## config.mk

```make
export PLATFORM = ihp-sg13g2
export DESIGN_NAME = keypad_scanner_4x4
export DESIGN_NICKNAME = d
export VERILOG_FILES = /design/src/rtl/keypad_pkg.sv /design/src/rtl/sync_2ff.sv /design/src/rtl/keypad_scanner_4x4.sv
export SDC_FILE = /design/constraint.sdc
export NUM_CORES = 1
export LEC_CHECK = 0
export ABC_AREA = 0
export BUFFER_PORTS_ARGS = -buffer_cell sg13g2_buf_2
export CORE_MARGIN = 35
export CORE_UTILIZATION = 56
export CTS_CLUSTER_SIZE = 8
export DETAILED_ROUTE_END_ITERATION = 10
export MAX_ROUTING_LAYER = Metal4
export PLACE_DENSITY_LB_ADDON = 0.1
export SLEW_MARGIN = 20
export SYNTH_ARGS = -nofsm -noshare
export SYNTH_HDL_FRONTEND = slang
export SYNTH_SLANG_ARGS = --single-unit
export TNS_END_PERCENT = 5
```

## constraint.sdc

```tcl
create_clock -name clk -period 1.3 [get_ports clk]
set_clock_uncertainty 0.05 [all_clocks]
set_input_delay 0.26 -clock clk [delete_from_list [all_inputs] [get_ports clk]]
set_output_delay 0.26 -clock clk [all_outputs]
set_load 0.1 [all_outputs]
```

## src/rtl/keypad_pkg.sv

```systemverilog
// Shared types, sizes and the column-priority helper for the 4x4 keypad scanner.
package keypad_pkg;

  localparam int ROWS  = 4;
  localparam int COLS  = 4;
  localparam int KEY_W = 4;

  typedef enum logic [1:0] {
    ST_SCAN     = 2'd0,
    ST_DEBOUNCE = 2'd1,
    ST_PRESSED  = 2'd2
  } scan_state_t;

  // Lowest set column wins; an all-zero input maps to column 0.
  function automatic logic [1:0] lowest_col(input logic [3:0] c);
    logic [1:0] idx;
    idx = 2'd0;
    if (c[0])      idx = 2'd0;
    else if (c[1]) idx = 2'd1;
    else if (c[2]) idx = 2'd2;
    else if (c[3]) idx = 2'd3;
    return idx;
  endfunction

endpackage

```

## src/rtl/sync_2ff.sv

```systemverilog
// Two-flop synchroniser for asynchronous level inputs, reset to zero.
module sync_2ff #(
  parameter int WIDTH = 4
) (
  input  logic             clk,
  input  logic             rst_n,
  input  logic [WIDTH-1:0] i_d,
  output logic [WIDTH-1:0] o_q
);

  logic [WIDTH-1:0] r_meta;
  logic [WIDTH-1:0] r_sync;

  always_ff @(posedge clk or negedge rst_n) begin
    if (!rst_n) begin
      r_meta <= '0;
      r_sync <= '0;
    end else begin
      r_meta <= i_d;
      r_sync <= r_meta;
    end
  end

  assign o_q = r_sync;

endmodule

```

## src/rtl/keypad_scanner_4x4.sv

```systemverilog
// Row scanner for a 4x4 matrix keypad: drives a 2:4 row decoder, samples the
// synchronised columns once per row dwell, debounces and reports one code per press.
module keypad_scanner_4x4
  import keypad_pkg::*;
#(
  parameter int SCAN_DIV = 8,
  parameter int DEBOUNCE = 3
) (
  input  logic       clk,
  input  logic       rst_n,
  input  logic [3:0] col,
  output logic [1:0] row_sel,
  output logic       row_en,
  output logic [3:0] key_code,
  output logic       key_valid,
  output logic       key_held
);

  localparam int DW = $clog2(SCAN_DIV);
  localparam int CW = $clog2(DEBOUNCE + 1);
  localparam logic [DW-1:0] DWELL_LAST = DW'(SCAN_DIV - 1);
  localparam logic [CW-1:0] CNT_TGT    = CW'(DEBOUNCE);

  logic [3:0]       w_col_s;
  logic             w_sample;
  logic [1:0]       w_low;
  logic             w_any;

  logic [DW-1:0]    r_dwell;
  logic [1:0]       r_row;
  scan_state_t      r_state;
  logic [1:0]       r_cand_col;
  logic [CW-1:0]    r_match;
  logic [CW-1:0]    r_rel;
  logic [KEY_W-1:0] r_key_code;
  logic             r_key_valid;
  logic             r_key_held;

  sync_2ff #(.WIDTH(COLS)) u_col_sync (
    .clk   (clk),
    .rst_n (rst_n),
    .i_d   (col),
    .o_q   (w_col_s)
  );

  assign w_sample = (r_dwell == DWELL_LAST);
  assign w_low    = lowest_col(w_col_s);
  assign w_any    = |w_col_s;

  always_ff @(posedge clk or negedge rst_n) begin
    if (!rst_n) begin
      r_dwell <= '0;
    end else if (w_sample) begin
      r_dwell <= '0;
    end else begin
      r_dwell <= r_dwell + DW'(1);
    end
  end

  // The row only moves on a sample edge, so it changes exactly as dwell wraps to 0.
  always_ff @(posedge clk or negedge rst_n) begin
    if (!rst_n) begin
      r_row       <= 2'd0;
      r_state     <= ST_SCAN;
      r_cand_col  <= 2'd0;
      r_match     <= '0;
      r_rel       <= '0;
      r_key_code  <= '0;
      r_key_valid <= 1'b0;
      r_key_held  <= 1'b0;
    end else begin
      r_key_valid <= 1'b0;
      if (w_sample) begin
        case (r_state)
          ST_SCAN: begin
            if (w_any) begin
              r_cand_col <= w_low;
              if (DEBOUNCE == 1) begin
                r_key_code  <= {r_row, w_low};
                r_key_valid <= 1'b1;
                r_key_held  <= 1'b1;
                r_rel       <= '0;
                r_state     <= ST_PRESSED;
              end else begin
                r_match <= CW'(1);
                r_state <= ST_DEBOUNCE;
              end
            end else begin
              r_row <= r_row + 2'd1;
            end
          end
          ST_DEBOUNCE: begin
            if (w_any && (w_low == r_cand_col)) begin
              if ((r_match + CW'(1)) == CNT_TGT) begin
                r_key_code  <= {r_row, r_cand_col};
                r_key_valid <= 1'b1;
                r_key_held  <= 1'b1;
                r_rel       <= '0;
                r_state     <= ST_PRESSED;
              end else begin
                r_match <= r_match + CW'(1);
              end
            end else begin
              r_row   <= r_row + 2'd1;
              r_state <= ST_SCAN;
            end
          end
          ST_PRESSED: begin
            // Only the accepted key's column matters; other keys are ignored.
            if (!w_col_s[r_cand_col]) begin
              if ((r_rel + CW'(1)) == CNT_TGT) begin
                r_key_held <= 1'b0;
                r_rel      <= '0;
                r_row      <= r_row + 2'd1;
                r_state    <= ST_SCAN;
              end else begin
                r_rel <= r_rel + CW'(1);
              end
            end else begin
              r_rel <= '0;
            end
          end
          default: begin
            r_state <= ST_SCAN;
          end
        endcase
      end
    end
  end

  // Break-before-make: the decoder is disabled during the dwell-0 cycle.
  assign row_en    = (r_dwell != '0);
  assign row_sel   = r_row;
  assign key_code  = r_key_code;
  assign key_valid = r_key_valid;
  assign key_held  = r_key_held;

endmodule

```

## ihp-sg13g2_excerpts/config.mk

```make
# Some lines of ihp-sg13g2/config.mk
# A value set with ?= is a default, which the design's own settings replace.
export DONT_USE_CELLS += \
sg13g2_lgcp_1 \
sg13g2_sighold \
sg13g2_slgcp_1 \
sg13g2_dfrbp_2
export MIN_ROUTING_LAYER    ?= Metal2
export MAX_ROUTING_LAYER    ?= Metal5
```

## ihp-sg13g2_excerpts/tech.lef

```lef
# Some lines of ihp-sg13g2/lef/sg13g2_tech.lef
LAYER Metal1
  TYPE ROUTING ;
  DIRECTION HORIZONTAL ;
  PITCH 0.42 ;
  WIDTH 0.16 ;
END Metal1
LAYER Metal2
  TYPE ROUTING ;
  DIRECTION VERTICAL ;
  PITCH 0.48 ;
  WIDTH 0.20 ;
END Metal2
LAYER Metal3
  TYPE ROUTING ;
  DIRECTION HORIZONTAL ;
  PITCH 0.42 ;
  WIDTH 0.20 ;
END Metal3
LAYER Metal4
  TYPE ROUTING ;
  DIRECTION VERTICAL ;
  PITCH 0.48 ;
  WIDTH 0.20 ;
END Metal4
LAYER Metal5
  TYPE ROUTING ;
  DIRECTION HORIZONTAL ;
  PITCH 0.42 ;
  WIDTH 0.20 ;
END Metal5
# Some lines of ihp-sg13g2/lef/sg13g2_stdcell.lef
SITE CoreSite
  CLASS CORE ;
  SIZE 0.48 BY 3.78 ;
END CoreSite
```

## ihp-sg13g2_excerpts/setRC.tcl

```tcl
# Some lines of ihp-sg13g2/setRC.tcl
# kohm/um and pF/um, for estimates until the routed wires are extracted.
set_layer_rc -layer Metal2 -resistance 2.53519E-03 -capacitance 1.69121E-04
set_layer_rc -layer Metal3 -resistance 1.54329E-03 -capacitance 1.82832E-04
set_layer_rc -layer Metal4 -resistance 6.31424E-04 -capacitance 1.66454E-04
set_layer_rc -layer Metal5 -resistance 6.84051E-04 -capacitance 8.57431E-05
set_wire_rc -signal -resistance 2.07259E-03 -capacitance 1.73072E-04
set_wire_rc -clock -resistance 2.48603E-03 -capacitance 1.44812E-04
```

## ihp-sg13g2_excerpts/cells.lib

```liberty
/* Excerpt of the cell library that the flow read, with its values unchanged. Cells: for some kinds
   of gate, the type with the most total area after synthesis. It also covers part of the worst
   setup path after layout. Delay tables are given for some arcs of that path. Other cells,
   attributes and tables are omitted. */
/* ihp-sg13g2/lib/sg13g2_stdcell_typ_1p20V_25C.lib */
library (sg13g2_stdcell_typ_1p20V_25C) {
  delay_model : table_lookup;
  capacitive_load_unit (1,pf);
  leakage_power_unit : "1pW";
  time_unit : "1ns";
  voltage_unit : "1V";
  nom_temperature : 25;
  nom_voltage : 1.2;
  operating_conditions (sg13g2_stdcell_typ_1p20V_25C) {
    process : 1;
    temperature : 25;
    voltage : 1.2;
  }
  lu_table_template (TIMING_DELAY_7x7ds1) {
    variable_1 : input_net_transition;
    variable_2 : total_output_net_capacitance;
  }
  cell (sg13g2_dfrbpq_1) {
    area : 48.9888;
    cell_leakage_power : 510.516;
    pin (Q) {
      direction : "output";
      function : "IQ";
      max_capacitance : 0.3;
    }
    pin (CLK) {
      direction : "input";
      capacitance : 0.00276968;
    }
    pin (D) {
      direction : "input";
      capacitance : 0.00141962;
    }
    pin (RESET_B) {
      direction : "input";
      capacitance : 0.00508666;
    }
    ff (IQ,IQN) {
      clear : "RESET_B'";
      clocked_on : "CLK";
      next_state : "D";
    }
  }
  cell (sg13g2_mux2_1) {
    area : 18.144;
    cell_leakage_power : 246.339;
    pin (X) {
      direction : "output";
      function : "(!S*A0)+(S*A1)";
      max_capacitance : 0.3;
    }
    pin (A0) {
      direction : "input";
      capacitance : 0.00278055;
    }
    pin (A1) {
      direction : "input";
      capacitance : 0.00288461;
    }
    pin (S) {
      direction : "input";
      capacitance : 0.00505031;
    }
  }
  cell (sg13g2_nand3_1) {
    area : 9.072;
    pin (Y) {
      direction : "output";
      function : "!(A*B*C)";
      max_capacitance : 0.3;
      timing () {
        related_pin : "A";
        timing_sense : negative_unate;
        timing_type : combinational;
        cell_rise (TIMING_DELAY_7x7ds1) {
          index_1 ("0.0186, 0.0966, 0.174, 0.3294, 0.6408, 1.263, 2.5074");
          index_2 ("0.001, 0.0234, 0.039, 0.0648, 0.108, 0.18, 0.3");
          values ( \
            "0.0256186, 0.0893872, 0.132626, 0.204086, 0.323584, 0.523091, 0.854981", \
            "0.0492942, 0.132368, 0.176997, 0.248766, 0.368561, 0.568178, 0.900278", \
            "0.0610425, 0.166523, 0.216295, 0.290763, 0.410918, 0.610094, 0.942383", \
            "0.0764684, 0.219743, 0.282208, 0.3685, 0.496372, 0.6983, 1.03041", \
            "0.093772, 0.296743, 0.380926, 0.493789, 0.64748, 0.868578, 1.20932", \
            "0.109851, 0.394886, 0.516224, 0.669968, 0.874703, 1.14801, 1.53438", \
            "0.116703, 0.512206, 0.685813, 0.909425, 1.19502, 1.56868, 2.06045" \
          );
        }
      }
    }
    pin (A) {
      direction : "input";
      capacitance : 0.00287977;
    }
    pin (B) {
      direction : "input";
      capacitance : 0.00300949;
    }
    pin (C) {
      direction : "input";
      capacitance : 0.00297917;
    }
  }
  cell (sg13g2_nor2b_1) {
    area : 9.072;
    pin (Y) {
      direction : "output";
      function : "!(A+!B_N)";
      max_capacitance : 0.3;
      timing () {
        related_pin : "B_N";
        timing_sense : positive_unate;
        timing_type : combinational;
        cell_rise (TIMING_DELAY_7x7ds1) {
          index_1 ("0.0186, 0.0966, 0.174, 0.3294, 0.6408, 1.263, 2.5074");
          index_2 ("0.001, 0.0234, 0.039, 0.0648, 0.108, 0.18, 0.3");
          values ( \
            "0.0718906, 0.203199, 0.292994, 0.441362, 0.689935, 1.10338, 1.79305", \
            "0.105429, 0.236985, 0.327056, 0.475574, 0.724119, 1.13847, 1.82787", \
            "0.126989, 0.258726, 0.348764, 0.49739, 0.746092, 1.15988, 1.85035", \
            "0.15766, 0.290193, 0.380441, 0.529099, 0.777586, 1.19165, 1.88131", \
            "0.199678, 0.335331, 0.425212, 0.574097, 0.822785, 1.23694, 1.92687", \
            "0.257633, 0.399417, 0.489182, 0.638048, 0.887326, 1.3009, 1.99071", \
            "0.33249, 0.488753, 0.578974, 0.728364, 0.977157, 1.39116, 2.08124" \
          );
        }
      }
    }
    pin (A) {
      direction : "input";
      capacitance : 0.00292348;
    }
    pin (B_N) {
      direction : "input";
      capacitance : 0.00226593;
    }
  }
  cell (sg13g2_o21ai_1) {
    area : 9.072;
    cell_leakage_power : 126.64;
    pin (Y) {
      direction : "output";
      function : "!((A1+A2)*B1)";
      max_capacitance : 0.3;
    }
    pin (A1) {
      direction : "input";
      capacitance : 0.00337155;
    }
    pin (A2) {
      direction : "input";
      capacitance : 0.0033406;
    }
    pin (B1) {
      direction : "input";
      capacitance : 0.00320963;
    }
  }
}
```

**The excerpt's cells in the synthesized netlist**

Instances and area:

| cell | number | area of all instances (um^2) |
|---|---|---|
| dfrbpq_1 | 27 | 1,322.7 |
| o21ai_1 | 10 | 90.7 |
| mux2_1 | 4 | 72.6 |
| nand3_1 | 5 | 45.4 |
| nor2b_1 | 5 | 45.4 |
| other types (26) | 62 | 651.2 |
| total | 113 | 2,227.9 |

**Worst setup path after layout, arc by arc**

Extracted parasitics: loads include the wires, and delays are computed at the effective capacitance, not at the whole load.

- Kind: reg-to-reg
- Launch clock arrival: 0.2089 ns

Arcs:

| cell | arc | edge in and out | wire delay to the input (ns) | slew at the input (ns) | fanout | load capacitance (pF) | cell delay (ns) | output arrival (ns) |
|---|---|---|---|---|---|---|---|---|
| dfrbpq_1 | CLK to Q | rise to rise | 0.0000 | 0.0793 | 5 | 0.0220 | 0.2472 | 0.4561 |
| nor2b_1 | B_N to Y | rise to rise | 0.0001 | 0.0966 | 3 | 0.0128 | 0.1744 | 0.6306 |
| nand3b_1 | B to Y | rise to fall | 0.0002 | 0.1274 | 2 | 0.0068 | 0.1264 | 0.7572 |
| nand3_1 | A to Y | fall to rise | 0.0000 | 0.0896 | 3 | 0.0138 | 0.0935 | 0.8507 |
| nand3_1 | A to Y | rise to fall | 0.0001 | 0.0877 | 1 | 0.0030 | 0.0798 | 0.9307 |
| buf_2 | A to X | fall to fall | 0.0000 | 0.0634 | 7 | 0.0394 | 0.1334 | 1.0641 |
| mux2_1 | S to X | fall to rise | 0.0008 | 0.0730 | 1 | 0.0049 | 0.1510 | 1.2158 |

- Data arrival time: 1.2158 ns
- Required time: 1.3386 ns
- Path slack: 0.1227 ns

==> report_table.html <==
<table>
<tr><th>Metric</th><th>Value</th></tr>
<tr><th colspan="2">Synthesis</th></tr>
<tr><td>Flip-flop and latch count after synthesis</td><td>27</td></tr>
<tr><td>Most common flop cell mapped by yosys</td><td>dfrbpq_1</td></tr>
<tr><td>Netlist cell types</td><td>31</td></tr>
<tr><td>Synth Instances</td><td>113</td></tr>
<tr><td>Post-Syn Area</td><td>2230 um2</td></tr>
<tr><td>Mapped Avg Cell Area</td><td>19.7 um2</td></tr>
<tr><td>Count of yosys warnings during synthesis</td><td>1</td></tr>
<tr><td>Sequential cell area fraction in the yosys report</td><td>59.4%</td></tr>
<tr><td>Post-Syn Nets</td><td>119</td></tr>
<tr><th colspan="2">Final layout</th></tr>
<tr><td>Finished Cell Area</td><td>2450 um2</td></tr>
<tr><td>Number of inserted diodes</td><td>0</td></tr>
<tr><td>Commonest cells after routing, fill and taps aside</td><td>dfrbpq_1 (25), buf_2 (21), o21ai_1 (10), inv_1 (9)</td></tr>
<tr><td>Area growth syn-to-layout</td><td>9.85%</td></tr>
<tr><td>Fin nets</td><td>146</td></tr>
<tr><td>Commonest non-fill, non-tap cell in the layout</td><td>dfrbpq_1</td></tr>
<tr><td>Layout cell share with drive strength beyond 1</td><td>20.9%</td></tr>
<tr><td>Utilization of the core after routing</td><td>68.7%</td></tr>
<tr><th colspan="2">GRT</th></tr>
<tr><td>Combined global-route utilization of all metal layers</td><td>3.78%</td></tr>
<tr><td>Total congestion overflow after global routing</td><td>0</td></tr>
<tr><td>Pin count of the biggest net entering global routing</td><td>9</td></tr>
<tr><td>Number of global-route vias before repair</td><td>939</td></tr>
<tr><td>First-pass GRT wire length</td><td>5.52 mm</td></tr>
<tr><td>Initial antenna violation count</td><td>0</td></tr>
<tr><th colspan="2">Floorplan</th></tr>
<tr><td>Effective utilization at floorplan</td><td>62.5%</td></tr>
<tr><td>Tap Count</td><td>0</td></tr>
<tr><td>Total die area</td><td>17700 um2</td></tr>
<tr><td>X dimension of the die</td><td>133 um</td></tr>
<tr><td>Number of ports placed on the die boundary</td><td>15</td></tr>
<tr><td>Die height</td><td>133 um</td></tr>
<tr><td>Number of cell rows</td><td>15</td></tr>
<tr><td>Std-Cell Core Area</td><td>3570 um2</td></tr>
<tr><th colspan="2">Route</th></tr>
<tr><td>Sum of Metal3 wire segment lengths after detailed routing</td><td>1.52 mm</td></tr>
<tr><td>Wirelength, routed</td><td>3.41 mm</td></tr>
<tr><td>Routed length on Metal4</td><td>83 um</td></tr>
<tr><td>Metal2 wire length</td><td>1.81 mm</td></tr>
<tr><td>Total via count after detailed routing</td><td>898</td></tr>
<tr><td>Via-to-Cell Ratio</td><td>6.46</td></tr>
<tr><td>DRC violation total after the first TritonRoute iteration</td><td>25</td></tr>
<tr><td>Routed length per placed instance</td><td>24.6 um</td></tr>
<tr><td>Antenna viol nets, final</td><td>0</td></tr>
<tr><td>Router iterations before antenna repair</td><td>4</td></tr>
<tr><td>Post-detailed-route DRC marker count</td><td>0</td></tr>
<tr><th colspan="2">Pwr</th></tr>
<tr><td>Worst vdd rail ir drop</td><td>9.95 mV</td></tr>
<tr><td>Total power density per cell area</td><td>912 nW/um2</td></tr>
<tr><td>Static leakage</td><td>85.8 nW</td></tr>
<tr><td>Post-route total power</td><td>2.23 mW</td></tr>
<tr><th colspan="2">Worst setup path</th></tr>
<tr><td>Worst setup path category</td><td>reg2reg</td></tr>
<tr><td>Kind of end point of the critical path</td><td>flip-flop</td></tr>
<tr><td>Worst path arrival time</td><td>1220 ps</td></tr>
<tr><td>Critical path data required time</td><td>1340 ps</td></tr>
<tr><td>Max FO, Critical Path</td><td>7</td></tr>
<tr><td>Critical Path Source Type</td><td>flip-flop</td></tr>
<tr><th colspan="2">STA</th></tr>
<tr><td>Final critical delay including setup and external delays</td><td>1180 ps</td></tr>
<tr><td>Number of endpoints with negative hold slack in the final report</td><td>0</td></tr>
<tr><td>Max-slew headroom at the worst pin</td><td>89.8%</td></tr>
<tr><td>Final Slew Violations</td><td>0</td></tr>
<tr><td>Worst slack on hold paths</td><td>85.8 ps</td></tr>
<tr><td>Final-report setup violation count</td><td>0</td></tr>
<tr><td>Highest Clock Rate</td><td>849 MHz</td></tr>
<tr><td>Max-fanout violation count</td><td>0</td></tr>
<tr><td>Final clock period utilization by the worst path</td><td>90.6%</td></tr>
<tr><td>Worst Max-Slew Pin Slew</td><td>255 ps</td></tr>
<tr><td>RSZ-0062 raised after global routing</td><td>false</td></tr>
<tr><td>Final TNS setup</td><td>0 ps</td></tr>
<tr><th colspan="2">Clock tree</th></tr>
<tr><td>Post-cts hold buffer count</td><td>0</td></tr>
<tr><td>Number of CTS-inserted buffers</td><td>5</td></tr>
<tr><td>Clock network latency to the later pin of the worst-skew pair</td><td>210 ps</td></tr>
<tr><td>Clock sink count</td><td>27</td></tr>
<tr><td>Root buffer cell</td><td>buf_2</td></tr>
<tr><td>Clock H-tree levels</td><td>2</td></tr>
<tr><td>Clock buffer depth</td><td>2</td></tr>
<tr><td>Clk slew on worst S/H paths</td><td>80 ps</td></tr>
<tr><td>Clock tree from TritonCTS</td><td>done</td></tr>
<tr><th colspan="2">Flow run</th></tr>
<tr><td>Max cap viols</td><td>0</td></tr>
<tr><th colspan="2">Placement</th></tr>
<tr><td>Placer's final routability congestion estimate</td><td>0.582</td></tr>
<tr><td>Number of input and output port buffers inserted</td><td>14</td></tr>
<tr><td>Detailed-placement wirelength estimate</td><td>2.68 mm</td></tr>
<tr><td>Placed instance area</td><td>2390 um2</td></tr>
<tr><th colspan="2">Run status</th></tr>
<tr><td>Outcome</td><td>completed</td></tr>
<tr><th colspan="2">Min path</th></tr>
<tr><td>HP Class</td><td>in2reg</td></tr>
</table>
-- critical path: stages, from the launching register on --
cell and delay (ps):
dfrbpq_1 250, nor2b_1 170, nand3b_1 130, nand3_1 90, nand3_1 80, buf_2 130, mux2_1 150
-- flip-flops by register name, summed over array words and instances, names as in the netlist --
name / count
key_valid: 1
u_col_sync.r_meta: 4
key_held: 1
u_col_sync.o_q: 4
r_state: 2
r_rel: 2
r_cand_col: 2
key_code: 4
row_sel: 2
r_dwell: 3
r_match: 2
-- cell type report --
type / count / area, um2
sequential: 27 / 1330
fill: 152 / 1120
multi-input combinational: 75 / 831
timing repair buffer: 23 / 196
clock buffer: 5 / 45.4
inverter: 8 / 43.5
clock inverter: 1 / 5.44
-- synthesized netlist by cell type, types with 3 or more instances --
cell type | count | area share (%)
inv_1 | 8 | 2.0
nor3_1 | 3 | 1.2
nand2_1 | 5 | 1.6
nor2_1 | 7 | 2.3
nand4_1 | 3 | 1.5
nor2b_1 | 5 | 2.0
dfrbpq_1 | 27 | 59
nand3_1 | 5 | 2.0
nand2b_1 | 4 | 1.6
a22oi_1 | 4 | 1.9
o21ai_1 | 10 | 4.1
mux2_1 | 4 | 3.3
and2_1 | 3 | 1.2
-- worst paths after layout --
path	start	end	slack, ps	cells after the start
worst min-delay path	col[3]	u_col_sync.r_meta[3]	90	1
worst min register to register	u_col_sync.r_meta[1]	u_col_sync.o_q[1]	140	0
worst max-delay path	u_col_sync.o_q[2]	key_code[2]	120	6
max in group asynchronous	rst_n	u_col_sync.o_q[0]	670	2
worst max register to register	u_col_sync.o_q[2]	key_code[2]	120	6
min in group asynchronous	rst_n	key_code[1]	240	1
-- logic make-up (layout without fill, tap and decap cells) --
group / after synthesis / after routing / synth area share [%]
AOI/OAI and AO/OA: 18 / 18 / 8.22
and+or+nand+nor: 48 / 48 / 21.5
buffers and inverters: 11 / 37 / 3.34
xor gates and xnor gates: 4 / 4 / 2.61
muxes: 5 / 5 / 4.97
DFF: 27 / 27 / 59.4
-- routing by layer --
layer,track usage [%],share of wire (%),vias to the layer above
Metal1,-,-,468
Metal2,6.40,53,397
Metal3,4.70,45,33
Metal4,0,2.4,0
Metal5,-,0,-
-- stage by stage --
stage	setup slack (ps)	cells
after floorplan	156	113
after global placement	122	133
after detailed placement	73.7	133
after CTS	79.8	139
after global routing	0.481	139
final	123	139
-- where the power goes --
part           internal, mW  switching [mW]  total [mW]
Clock                0.0798           0.163       0.243
Combinational         0.199           0.385       0.584
Sequential             1.31          0.0995        1.41
-- repair_timing --
| item | 4_1_cts | 5_1_grt |
|---|---|---|
| endpoints found under the setup margin | 0 | 8 |
| gates resized for setup | 0 | 3 |
| setup buffers | 0 | 0 |
Power figures use the tool's default switching activity.
